--- src/rtl/cnn_conv_sequencer.sv ---
// rtl/cnn_conv_sequencer.sv - weight-load, start/abort and enable sequencing for the CNN convolution core
// Optional: CNN_SEQ_PERF_CNT_EN adds perf_cycles, counting CONV and ABORT cycles of the last run.
module cnn_conv_sequencer #(
   parameter int IMAGE_WIDTH  = 32,
   parameter int IMAGE_HEIGHT = 32,
   parameter int KERNEL_SIZE  = 3,
   parameter int STRIDE       = 1,
   parameter int NUM_FEATURES = 10,
   parameter int ADDR_W       = $clog2(NUM_FEATURES) + 1
) (
   input  logic                                 clk,
   input  logic                                 rst_ctrl,
   input  logic                                 load_valid,
   output logic                                 load_ready,
   input  logic [ADDR_W-1:0]                    load_feature,
   input  logic [2*KERNEL_SIZE*KERNEL_SIZE-1:0] load_weights,
   input  logic                                 clear_weights,
   input  logic                                 start,
   input  logic                                 abort,
   output logic                                 busy,
   output logic                                 done,
   output logic                                 err,
   output logic [NUM_FEATURES-1:0]              loaded_mask,
   output logic [ADDR_W-1:0]                    feature_writeAddr,
   output logic                                 feature_WrEn,
   output logic [2*KERNEL_SIZE*KERNEL_SIZE-1:0] weights_input,
   output logic                                 rst_weights,
   output logic                                 rst_cnn,
   output logic                                 convolution_enable
`ifdef CNN_SEQ_PERF_CNT_EN
   ,
   output logic [31:0]                          perf_cycles
`endif
);

   localparam int OW    = (IMAGE_WIDTH - KERNEL_SIZE) / STRIDE + 1;
   localparam int OH    = (IMAGE_HEIGHT - KERNEL_SIZE) / STRIDE + 1;
   localparam int N     = OW * OH;
   localparam int CNT_W = $clog2(N + 1);

   localparam logic [CNT_W-1:0]        LAST_PIX = CNT_W'(N - 1);
   localparam logic [ADDR_W-1:0]       NF_ADDR  = ADDR_W'(NUM_FEATURES);
   localparam logic [NUM_FEATURES-1:0] ONE_BIT  = NUM_FEATURES'(1);

   typedef enum logic [2:0] {
      IDLE,
      LOAD,
      WCLR,
      CLEAR,
      CONV,
      ABORT,
      DONE
   } state_t;

   state_t           state;
   logic [CNT_W-1:0] counter;

   // Main sequencer: every output is registered and computed for the state being entered.
   always_ff @(posedge clk) begin
      if (!rst_ctrl) begin
         state              <= IDLE;
         counter            <= '0;
         loaded_mask        <= '0;
         done               <= 1'b0;
         err                <= 1'b0;
         busy               <= 1'b0;
         load_ready         <= 1'b1;
         feature_WrEn       <= 1'b1;
         rst_weights        <= 1'b1;
         rst_cnn            <= 1'b0;
         convolution_enable <= 1'b1;
         feature_writeAddr  <= '0;
         weights_input      <= '0;
      end else begin
         done <= 1'b0;
         err  <= 1'b0;
         case (state)
            IDLE: begin
               rst_cnn <= 1'b1;
               if (clear_weights) begin
                  rst_weights <= 1'b0;
                  busy        <= 1'b1;
                  load_ready  <= 1'b0;
                  state       <= WCLR;
               end else if (load_valid && load_ready) begin
                  if (load_feature < NF_ADDR) begin
                     feature_writeAddr <= load_feature;
                     weights_input     <= load_weights;
                     feature_WrEn      <= 1'b0;
                     load_ready        <= 1'b0;
                     state             <= LOAD;
                  end else begin
                     err <= 1'b1;
                  end
               end else if (start) begin
                  if (&loaded_mask) begin
                     rst_cnn    <= 1'b0;
                     counter    <= '0;
                     busy       <= 1'b1;
                     load_ready <= 1'b0;
                     state      <= CLEAR;
                  end else begin
                     err <= 1'b1;
                  end
               end
            end
            LOAD: begin
               feature_WrEn <= 1'b1;
               loaded_mask  <= loaded_mask | (ONE_BIT << feature_writeAddr);
               load_ready   <= 1'b1;
               state        <= IDLE;
            end
            WCLR: begin
               rst_weights <= 1'b1;
               loaded_mask <= '0;
               busy        <= 1'b0;
               load_ready  <= 1'b1;
               state       <= IDLE;
            end
            CLEAR: begin
               rst_cnn            <= 1'b1;
               convolution_enable <= 1'b0;
               counter            <= '0;
               state              <= CONV;
            end
            CONV: begin
               if (abort) begin
                  convolution_enable <= 1'b1;
                  rst_cnn            <= 1'b0;
                  state              <= ABORT;
               end else if (counter == LAST_PIX) begin
                  convolution_enable <= 1'b1;
                  done               <= 1'b1;
                  state              <= DONE;
               end else begin
                  counter <= counter + 1'b1;
               end
            end
            ABORT: begin
               rst_cnn    <= 1'b1;
               busy       <= 1'b0;
               load_ready <= 1'b1;
               state      <= IDLE;
            end
            DONE: begin
               busy       <= 1'b0;
               load_ready <= 1'b1;
               state      <= IDLE;
            end
            default: begin
               state <= IDLE;
            end
         endcase
      end
   end

`ifdef CNN_SEQ_PERF_CNT_EN
   // Run-length counter: zeroed on CLEAR, saturating count of CONV and ABORT cycles, held otherwise.
   always_ff @(posedge clk) begin
      if (!rst_ctrl) begin
         perf_cycles <= '0;
      end else if (state == CLEAR) begin
         perf_cycles <= '0;
      end else if ((state == CONV || state == ABORT) && perf_cycles != 32'hFFFF_FFFF) begin
         perf_cycles <= perf_cycles + 32'd1;
      end
   end
`endif

endmodule
--- config.mk ---
export PLATFORM = ihp-sg13g2
export DESIGN_NAME = cnn_conv_sequencer
export DESIGN_NICKNAME = d
export VERILOG_FILES = /design/src/rtl/cnn_conv_sequencer.sv
export SDC_FILE = /design/constraint.sdc
export NUM_CORES = 1
export LEC_CHECK = 0
export BUFFER_PORTS_ARGS = -buffer_cell sg13g2_buf_2
export CORE_AREA = 18 18 132 135
export CTS_CLUSTER_SIZE = 6
export DETAILED_ROUTE_END_ITERATION = 8
export DIE_AREA = 0 0 150 153
export GPL_ROUTABILITY_DRIVEN = 0
export PLACE_DENSITY = 0.71
export SYNTH_ARGS = -nofsm -noshare
export SYNTH_HDL_FRONTEND = slang
export SYNTH_SLANG_ARGS = --single-unit
--- constraint.sdc ---
create_clock -name clk -period 1.09 [get_ports clk]
set_input_delay 0.0545 -clock clk [delete_from_list [all_inputs] [get_ports clk]]
set_output_delay 0.0545 -clock clk [all_outputs]
set_load 0.02 [all_outputs]
==> results of run 1 <==
## per-layer routing
layer	up-vias	global-route usage (%)
Metal1	1537	-
Metal2	1332	17.38
Metal3	61	10.95
Metal4	0	0.2923
Metal5	-	0
## layout by cell type, fill, tap and decap left out, types with 18 or more instances in the layout
cell           count
o21ai_1           31
buf_1             62
dlygate4sd3_1     22
dfrbpq_1          39
nand2_2           25
a21oi_2           21
inv_1             20
buf_2             79
tiehi             54
nor2_1            18
## worst min-delay path by stage
| stage | to | startpoint | slack (ps) | cells past startpoint |
|---|---|---|---|---|
| floorplan | feature_writeAddr[0]$_SDFFE_PN0P_ | load_feature[0] | 160 | 2 |
| global placement | weights_input[14]$_SDFFE_PN0P_ | load_weights[14] | 230 | 3 |
| detailed placement | weights_input[15]$_SDFFE_PN0P_ | load_weights[15] | 230 | 3 |
| CTS | state[1]$_SDFFE_PN0P_ | abort | 80 | 3 |
| global route | state[0]$_SDFFE_PN0P_ | abort | 90 | 3 |
| finish | state[1]$_SDFFE_PN0P_ | abort | 100 | 3 |
## layout make-up
cell class | instances | area, µm²
Fill cell | 682 | 5267
Inverter | 18 | 97.98
Timing Repair Buffer | 175 | 1941
Clock buffer | 14 | 166.9
Tie cell | 54 | 391.9
Clock inverter | 2 | 10.89
Sequential cell | 54 | 2673
Multi-Input combinational cell | 219 | 2351
## worst max-delay path: stages (launching register included)
cell,delay [ps]
dfrbpq_2,190
nand4_1,160
or3_1,170
o21ai_1,110
buf_2,140
nand4_1,140
mux2_1,160
## registers in the layout, indices dropped and copies added (netlist names), 3 cells and up
register and flops:
state 3, counter 10, weights_input 18, feature_writeAddr 5, loaded_mask 10
## cells by family (layout without fill, tap and decap cells)
kind of cell | Yosys count | in the layout | synth area share, %
muxes | 3 | 3 | 1.085
DFF | 54 | 54 | 52.72
AOI/OAI and AO/OA | 92 | 92 | 18.43
other | 1 | 54 | 0.1446
and+or+nand+nor | 124 | 124 | 22.56
buffers and inverters | 38 | 209 | 5.062
## stage by stage
step	TNS (ps)	power [mW]	std cells	setup slack (ps)	area [µm²]
global route	-3945	4.334	536	-220.8	7633
global placement	-588.5	3.221	483	-68.59	6476
floorplan	-591.5	3.041	365	-82.73	5432
CTS	-649.5	4.110	527	-78.10	7147
detailed placement	-1054	3.228	483	-83.44	6476
finish	-1094	4.191	536	-88.72	7633
## power groups by stage
stage / clock, mW / sequential, mW / combinational (mW)
2_1_floorplan: 0 / 2.82 / 0.217
3_3_place_gp: 0 / 2.80 / 0.419
3_5_place_dp: 0 / 2.80 / 0.424
4_1_cts: 0.849 / 2.76 / 0.497
5_1_grt: 0.910 / 2.77 / 0.655
6_report: 0.819 / 2.77 / 0.603
## repair_timing
item	CTS	global route
hold endpoints to repair	22	0
pin swaps	9	44
gates resized for setup	16	72
endpoints found under the setup margin	41	49
setup buffers	6	11
hold buffers	22	0
==> results.txt, run 1 <==
Outcome: finished with violations
Violations in the final reports: setup timing
Synth top area share: 52.72%
Worst skew pair latency: 230 ps
Antenna violations before repair: 0
Syn avg cell area: 16.09 µm²
Post-synthesis cell type with the largest combined area: dfrbpq_1
Final wirelength: 12140 µm
Critical Path End: counter[7]$_SDFFE_PN0P_
Syn. warnings: 1
Synth-to-layout area growth: 52.10%
Number of DRC markers in iteration 0: 243
Metal4 routed WL: 441 µm
Final Hold Fails: 0
RSZ-0062 raised after global routing: true
Reg-to-reg critical path startpoint: loaded_mask[9]$_SDFFE_PN0P_
Max_cap viols: 0
Clock sinks: 54
P_sw: 0.7969 mW
DRC viols: 0
Final Max Slew Viols: 0
N_diodes: 0
Sequential share of power: 66.1%
Number of global-route vias before repair: 3053
Synth Flop Type: dfrbpq_1
Arr. time, crit path: 1300 ps
Int Pwr: 3.393 mW
Net switching share of the total power: 19.02%
Cells after Synth: 312
Antenna-violating nets left: 0
Via count: 2930
Req. time, crit path: 1210 ps
Period utilization: 108.1%
Pleak: 381.5 nW
CP Max Fanout: 5
Clock root buffer: buf_4
Setup crit start: loaded_mask[9]$_SDFFE_PN0P_
Die Ht: 153 µm
Pre-Repair DR Iteration Count: 4
Die area: 0.02295 mm²
Final Net Count: 560
#FFs+latches synth: 54
Hold slack: 99.68 ps
Via density: 5.466
Metal2 Wirelength: 6590 µm
Clock Path Buffers: 2
Slack of the critical path: -88.72 ps
Most common cell in the netlist: dfrbpq_1
First-pass GRT wire length: 18530 µm
Cell Rows: 30
Cells on worst reg2reg path: 6
Hold Crit Class: input pin to register
Seq/Total Area, Yosys: 52.72%
CTS tree: built
Fmax: 848.4 MHz
Die X: 150 µm
DP Wirelength: 8455 µm
Routed WL per cell: 22.65 µm
Reg2reg end: counter[7]$_SDFFE_PN0P_
Clock group share of total power: 19.5%
Gr ovfl total: 0
CTS Buf Count: 9
GRT Resource Usage Total: 7.000%
Share of cells above drive strength 1: 32.84%
Largest net degree at the start of global routing: 9
Synth area leaders: dfrbpq_1, a21oi_1, nand2_1, o21ai_1, nor2_1
Worst Setup Start Kind: register
Slew HR: 89.99%
Synthesized cell area: 0.005019 mm²
Worst slew pin tran: 250.9 ps
Clk slew on worst S/H paths: 50 ps
Setup Crit Path Kind: register to register
Most common library cells after synthesis: dfrbpq_1, nand2_1, a21oi_1, o21ai_1, nor2_1
Max-fanout violation count: 0
Flop-to-flop setup slack: -90 ps
Endpoints failing setup: 27
# Taps: 0
Max H-tree Level: 3
PD cells: 549.0 mW/mm²
Metal3 wire length: 5112 µm
Core ar.: 0.01290 mm²
Ports: 70
Starting Density: 38.90%
Unique cell type count in the Yosys netlist: 29
Top sig layer: Metal4
Worst VDD drop: 0.006038 V
Crit path capture type: register
IO buf count: 69
Logic pwr share: 14.4%
Final min period: 1179 ps
Fin Clk Skew: 7.267 ps
Final Util: 59.17%
Power figures use the tool's default switching activity.
==> inputs of run 2 (changes only) <==
- ABC_AREA: unset -> 1
==> results.txt, run 2 <==
Outcome: finished with violations
Violations in the final reports: setup timing
Crit path capture type: register
Worst slew pin tran: 271.4 ps
Reg2reg end: counter[8]$_SDFFE_PN0P_
Final Max Slew Viols: 0
Antenna violations before repair: 0
Clock root buffer: buf_4
Crit-path slowest cell: dfrbpq_2
Final instance area: 0.007024 mm²
Clk slew on worst S/H paths: 50 ps
Synth area leaders: dfrbpq_1, a21oi_1, nand2_1, o21ai_1, nor2_1
Die area: 0.02295 mm²
Req. time, crit path: 1200 ps
Die X: 150 µm
Critical path's top delay family: simple AND/OR/NAND/NOR gates
Synth top area share: 52.46%
Worst Setup Start Kind: register
Fin Clk Skew: 4.115 ps
# Taps: 0
Clock Path Buffers: 2
Max_cap viols: 0
Worst VDD drop: 0.01054 V
CP Depth: 11
Reg-to-reg critical path startpoint: loaded_mask[3]$_SDFFE_PN0P_
CTS tree: built
Clock sinks: 54
Period utilization: 109.5%
Die Ht: 153 µm
#FFs+latches synth: 54
Number of global-route vias before repair: 2755
Starting Density: 39.09%
Metal4 routed WL: 228 µm
Slack of the critical path: -103.1 ps
Endpoints failing setup: 11
Largest Register: weights_input
GRT Resource Usage Total: 6.238%
Metal2 Wirelength: 6109 µm
Critical Path End: counter[8]$_SDFFE_PN0P_
Synth-to-layout area growth: 39.29%
Number of DRC markers in iteration 0: 211
Ports: 70
Share of cells above drive strength 1: 26.02%
Most frequent cells in the layout: buf_2, tiehi, buf_1
Post-synthesis cell type with the largest combined area: dfrbpq_1
DP Area: 0.006359 mm²
Synth Flop Type: dfrbpq_1
RSZ-0062 raised after global routing: true
Via density: 5.035
Final Util: 54.44%
Seq/Total Area, Yosys: 52.46%
CP Max Fanout: 5
Slew HR: 89.18%
Final wirelength: 10560 µm
Worst skew pair latency: 230 ps
Cells along the critical path: nand2_2 > nor2_2 > nand2b_1 > nor3_2 > nor2_2 > nor2_2 > buf_2 > nand2_2 > nand2_2 > nand2_2 > nor2_1
Setup TNS: -649.3 ps
Top sig layer: Metal4
Largest regs: weights_input (18), counter (10), loaded_mask (10)
Most common library cells after synthesis: nand2_1, a21oi_1, dfrbpq_1, inv_1, nor2_1
First-pass GRT wire length: 16540 µm
Core ar.: 0.01290 mm²
CTS Buf Count: 9
Antenna-violating nets left: 0
Synthesized cell area: 0.005042 mm²
CP bufs+invs: 1
Hold Crit Class: input pin to register
Cells on worst reg2reg path: 11
Setup Crit Path Kind: register to register
Setup crit start: loaded_mask[3]$_SDFFE_PN0P_
Final min period: 1193 ps
DRC viols: 0
PD cells: 585.0 mW/mm²
Most common cell in the netlist: nand2_1
FILL cells: 755
Syn avg cell area: 14.66 µm²
Pre-Repair DR Iteration Count: 4
Metal3 wire length: 4219 µm
Arr. time, crit path: 1310 ps
Unique cell type count in the Yosys netlist: 27
DP Wirelength: 8335 µm
Pleak: 398.8 nW
CP peak stage delay: 210 ps
Via count: 2709
IO buf count: 69
Largest net degree at the start of global routing: 9
Cell Rows: 30
Max H-tree Level: 3
Max-fanout violation count: 0
Most common library cell in the layout ignoring fill and taps: buf_2
Syn. warnings: 1
Flop-to-flop setup slack: -100 ps
Max reg flops: 18
Routed WL per cell: 19.62 µm
Final Net Count: 567
Gr ovfl total: 0
Cells after Synth: 344
Cell mode on critical path: nand2_2
N_diodes: 0
Final Hold Fails: 0
Fmax: 838.2 MHz
[run 2: how the worst min path moves through the flow]
stage,start,end,slack [ps],cells after the start
finish,load_weights[16],weights_input[16]$_SDFFE_PN0P_,10,3
global route,load_feature[3],feature_writeAddr[3]$_SDFFE_PN0P_,2,3
CTS,load_weights[10],weights_input[10]$_SDFFE_PN0P_,6,3
detailed placement,start,err$_SDFF_PP0_,250,3
global placement,start,err$_SDFF_PP0_,260,3
floorplan,start,err$_SDFF_PP0_,160,2
[run 2: cell families after synthesis]
kind of cell	count (synthesis)	share of synthesized area (%)
flip-flops	54	52.46
XOR/XNOR	2	0.5757
AND/OR/NAND/NOR	145	23.86
other	1	0.1439
buffers and inverters	57	7.593
AO/OA/AOI/OAI	85	15.37
[run 2: area by class of cell]
class | instances | area (µm²) | share of cell area [%]
timing repair buffer | 143 | 1477 | 21.03
clock buffer | 9 | 130.6 | 1.860
multi-input combinational | 232 | 2108 | 30.02
inverter | 44 | 250.4 | 3.565
tie | 54 | 391.9 | 5.580
clock inverter | 2 | 10.89 | 0.1550
sequential | 54 | 2654 | 37.79
[run 2: per-layer routing]
| metal | track usage (%) | vias to the layer above |
|---|---|---|
| Metal4 | 0.1364 | 0 |
| Metal5 | 0 | - |
| Metal1 | - | 1499 |
| Metal3 | 9.151 | 41 |
| Metal2 | 16.37 | 1169 |
[run 2: what timing repair did]
action                                 4_1_cts  5_1_grt
setup endpoints to repair                   17       36
pin swaps                                    2       27
endpoints found under the hold margin        1        2
hold buffers                                 1        2
setup buffers                               12       13
resized for setup                            7       46
[run 2: power by group]
| part | internal, mW | switching [mW] | total, mW |
|---|---|---|---|
| combinational | 0.247 | 0.333 | 0.581 |
| sequential | 2.77 | 0.0310 | 2.80 |
| clock | 0.310 | 0.416 | 0.726 |
| total | 3.33 | 0.780 | 4.11 |
[run 2: per-stage QoR]
step | std cells | hold WS [ps] | power (mW) | setup slack, ps
2_1_floorplan | 397 | 161.2 | 3.148 | 11.99
3_3_place_gp | 505 | 258.2 | 3.334 | 19.79
3_5_place_dp | 505 | 248.2 | 3.345 | -29.65
4_1_cts | 529 | 5.644 | 4.096 | -40.50
5_1_grt | 538 | 2.224 | 4.295 | -163.2
6_report | 538 | 12.88 | 4.109 | -103.1
[run 2: tightest hold or removal path: stages]
cell and delay (ps):
buf_2 60, o21ai_1 70, a21oi_1 30
==> inputs of run 3 (changes only) <==
- PLACE_DENSITY: 0.71 -> 0.69
- clock period: 1.09 -> 1.42 ns (I/O delays scaled with it)
==> results.txt, run 3 (synthesis gave the netlist of run 2 again) <==
Outcome: complete, no violations
Max reg flops: 18
Gr ovfl total: 0
Reg-to-reg critical path startpoint: state[1]$_SDFFE_PN0P_
Worst Setup Start Kind: register
Starting Density: 39.09%
Number of DRC markers in iteration 0: 175
IO buf count: 69
Clk slew on worst S/H paths: 50 ps
Setup Crit Path Kind: register to register
Metal2 Wirelength: 5156 µm
CP peak stage delay: 220 ps
Via count: 2514
Fmax: 811.8 MHz
Largest regs: weights_input (18), counter (10), loaded_mask (10)
Clock root buffer: buf_4
Die area: 0.02295 mm²
Number of global-route vias before repair: 2575
PostCTS Resize Cnt: 0
Most frequent cells in the layout: buf_2, nand2_1, a21oi_1, dfrbpq_1, tiehi
Largest net degree at the start of global routing: 9
Clock group share of total power: 18.2%
Int Pwr: 2.497 mW
Max-fanout violation count: 0
DP Wirelength: 8031 µm
Largest Register: weights_input
HP Start: start
Metal3 wire length: 4407 µm
Cell Rows: 30
RSZ-0062 raised after global routing: false
Pleak: 430.8 nW
N_diodes: 0
Period utilization: 86.75%
Final min period: 1232 ps
CP Max Fanout: 8
Pre-Repair DR Iteration Count: 4
Clock Path Buffers: 2
Net switching share of the total power: 18.72%
Die X: 150 µm
Ports: 70
Max H-tree Level: 3
Final Max Slew Viols: 0
Metal4 routed WL: 246 µm
Slew HR: 89.61%
Via density: 5.173
Setup crit start: state[1]$_SDFFE_PN0P_
Endpoints failing setup: 0
Clock sinks: 54
Flop-to-flop setup slack: 190 ps
Sequential share of power: 70.2%
Final wirelength: 9810 µm
Worst skew pair latency: 230 ps
Setup TNS: 0 ps
Hold buffer count at CTS: 0
Most common library cell in the layout ignoring fill and taps: buf_2
GRT Resource Usage Total: 5.981%
Layout Cells excl Fill: 486
Share of cells above drive strength 1: 18.93%
Final Net Count: 515
Fin Clk Skew: 4.862 ps
First-pass GRT wire length: 15640 µm
Crit path capture type: register
Antenna-violating nets left: 0
Crit-path slowest cell: dfrbpq_1
Hold slack: 20.95 ps
CTS Buf Count: 9
Routed WL per cell: 20.19 µm
Core ar.: 0.01290 mm²
Cells along the critical path: nor2_2 > inv_2 > nor2_1 > inv_1 > nor2_1 > nor2_2 > buf_8 > inv_2 > nand2_1 > a21oi_1
P_sw: 0.5751 mW
Arr. time, crit path: 1340 ps
Die Ht: 153 µm
Antenna violations before repair: 0
PD cells: 492.3 mW/mm²
Req. time, crit path: 1530 ps
# Taps: 0
Max_cap viols: 0
CTS tree: built
Worst slew pin tran: 260.4 ps
Logic pwr share: 11.6%
Final Hold Fails: 0
DRC viols: 0
Hold Crit Class: input pin to register
Synth-to-layout area growth: 23.79%
Worst VDD drop: 0.004677 V
Setup bufs post-CTS: 0
Placed Cells: 475
[run 3: cell count changes in the layout (fill, tap and decap cells not counted), sizes merged]
| cell | delta |
|---|---|
| buf | -49 |
| dlygate4sd3 | -3 |
[run 3: power by group through the flow]
| stage | registers (mW) | logic, mW | clock network [mW] |
|---|---|---|---|
| floorplan | 2.21 | 0.206 | 0 |
| global placement | 2.19 | 0.350 | 0 |
| detailed placement | 2.19 | 0.356 | 0 |
| CTS | 2.16 | 0.357 | 0.592 |
| global route | 2.16 | 0.400 | 0.653 |
| finish | 2.16 | 0.356 | 0.559 |
[run 3: area by class of cell]
class / instances / area [µm²]
Clock inverter: 2 / 10.89
Inverter: 44 / 246.8
Clock buffer: 9 / 130.6
Multi-Input combinational cell: 232 / 2007
Fill cell: 815 / 6659
Sequential cell: 54 / 2645
Timing Repair Buffer: 91 / 809.2
Tie cell: 54 / 391.9
[run 3: critical path: cells and delay by family (launching register included)]
family,cells,cell delay (ps)
and+or+nand+nor,5,500
DFF,1,220
buffers and inverters,4,300
AOI/OAI and AO/OA,1,80
[run 3: per-stage QoR]
stage	worst slack (ps)	area [µm²]	total power, mW	util, %
2_1_floorplan	342.0	5427	2.416	-
3_3_place_gp	227.1	6100	2.536	47.29
3_5_place_dp	190.6	6100	2.543	47.29
4_1_cts	166.1	6242	3.105	48.38
5_1_grt	25.66	6242	3.212	48.38
6_report	188.2	6242	3.072	48.38
[run 3: routing by layer]
metal | track usage, % | vias up | part of all wire (%)
Metal1 | - | 1393 | -
Metal2 | 14.69 | 1076 | 53
Metal3 | 9.650 | 45 | 45
Metal4 | 0.03898 | 0 | 2.5
Metal5 | 0 | - | 0
[run 3: path summary, 6_finish.rpt]
path / cells after the start / endpoint
worst max-delay path: 10 / counter[5]$_SDFFE_PN0P_
worst min-delay path: 3 / err$_SDFF_PP0_
worst max register to register: 10 / counter[5]$_SDFFE_PN0P_
worst min register to register: 2 / weights_input[2]$_SDFFE_PN0P_
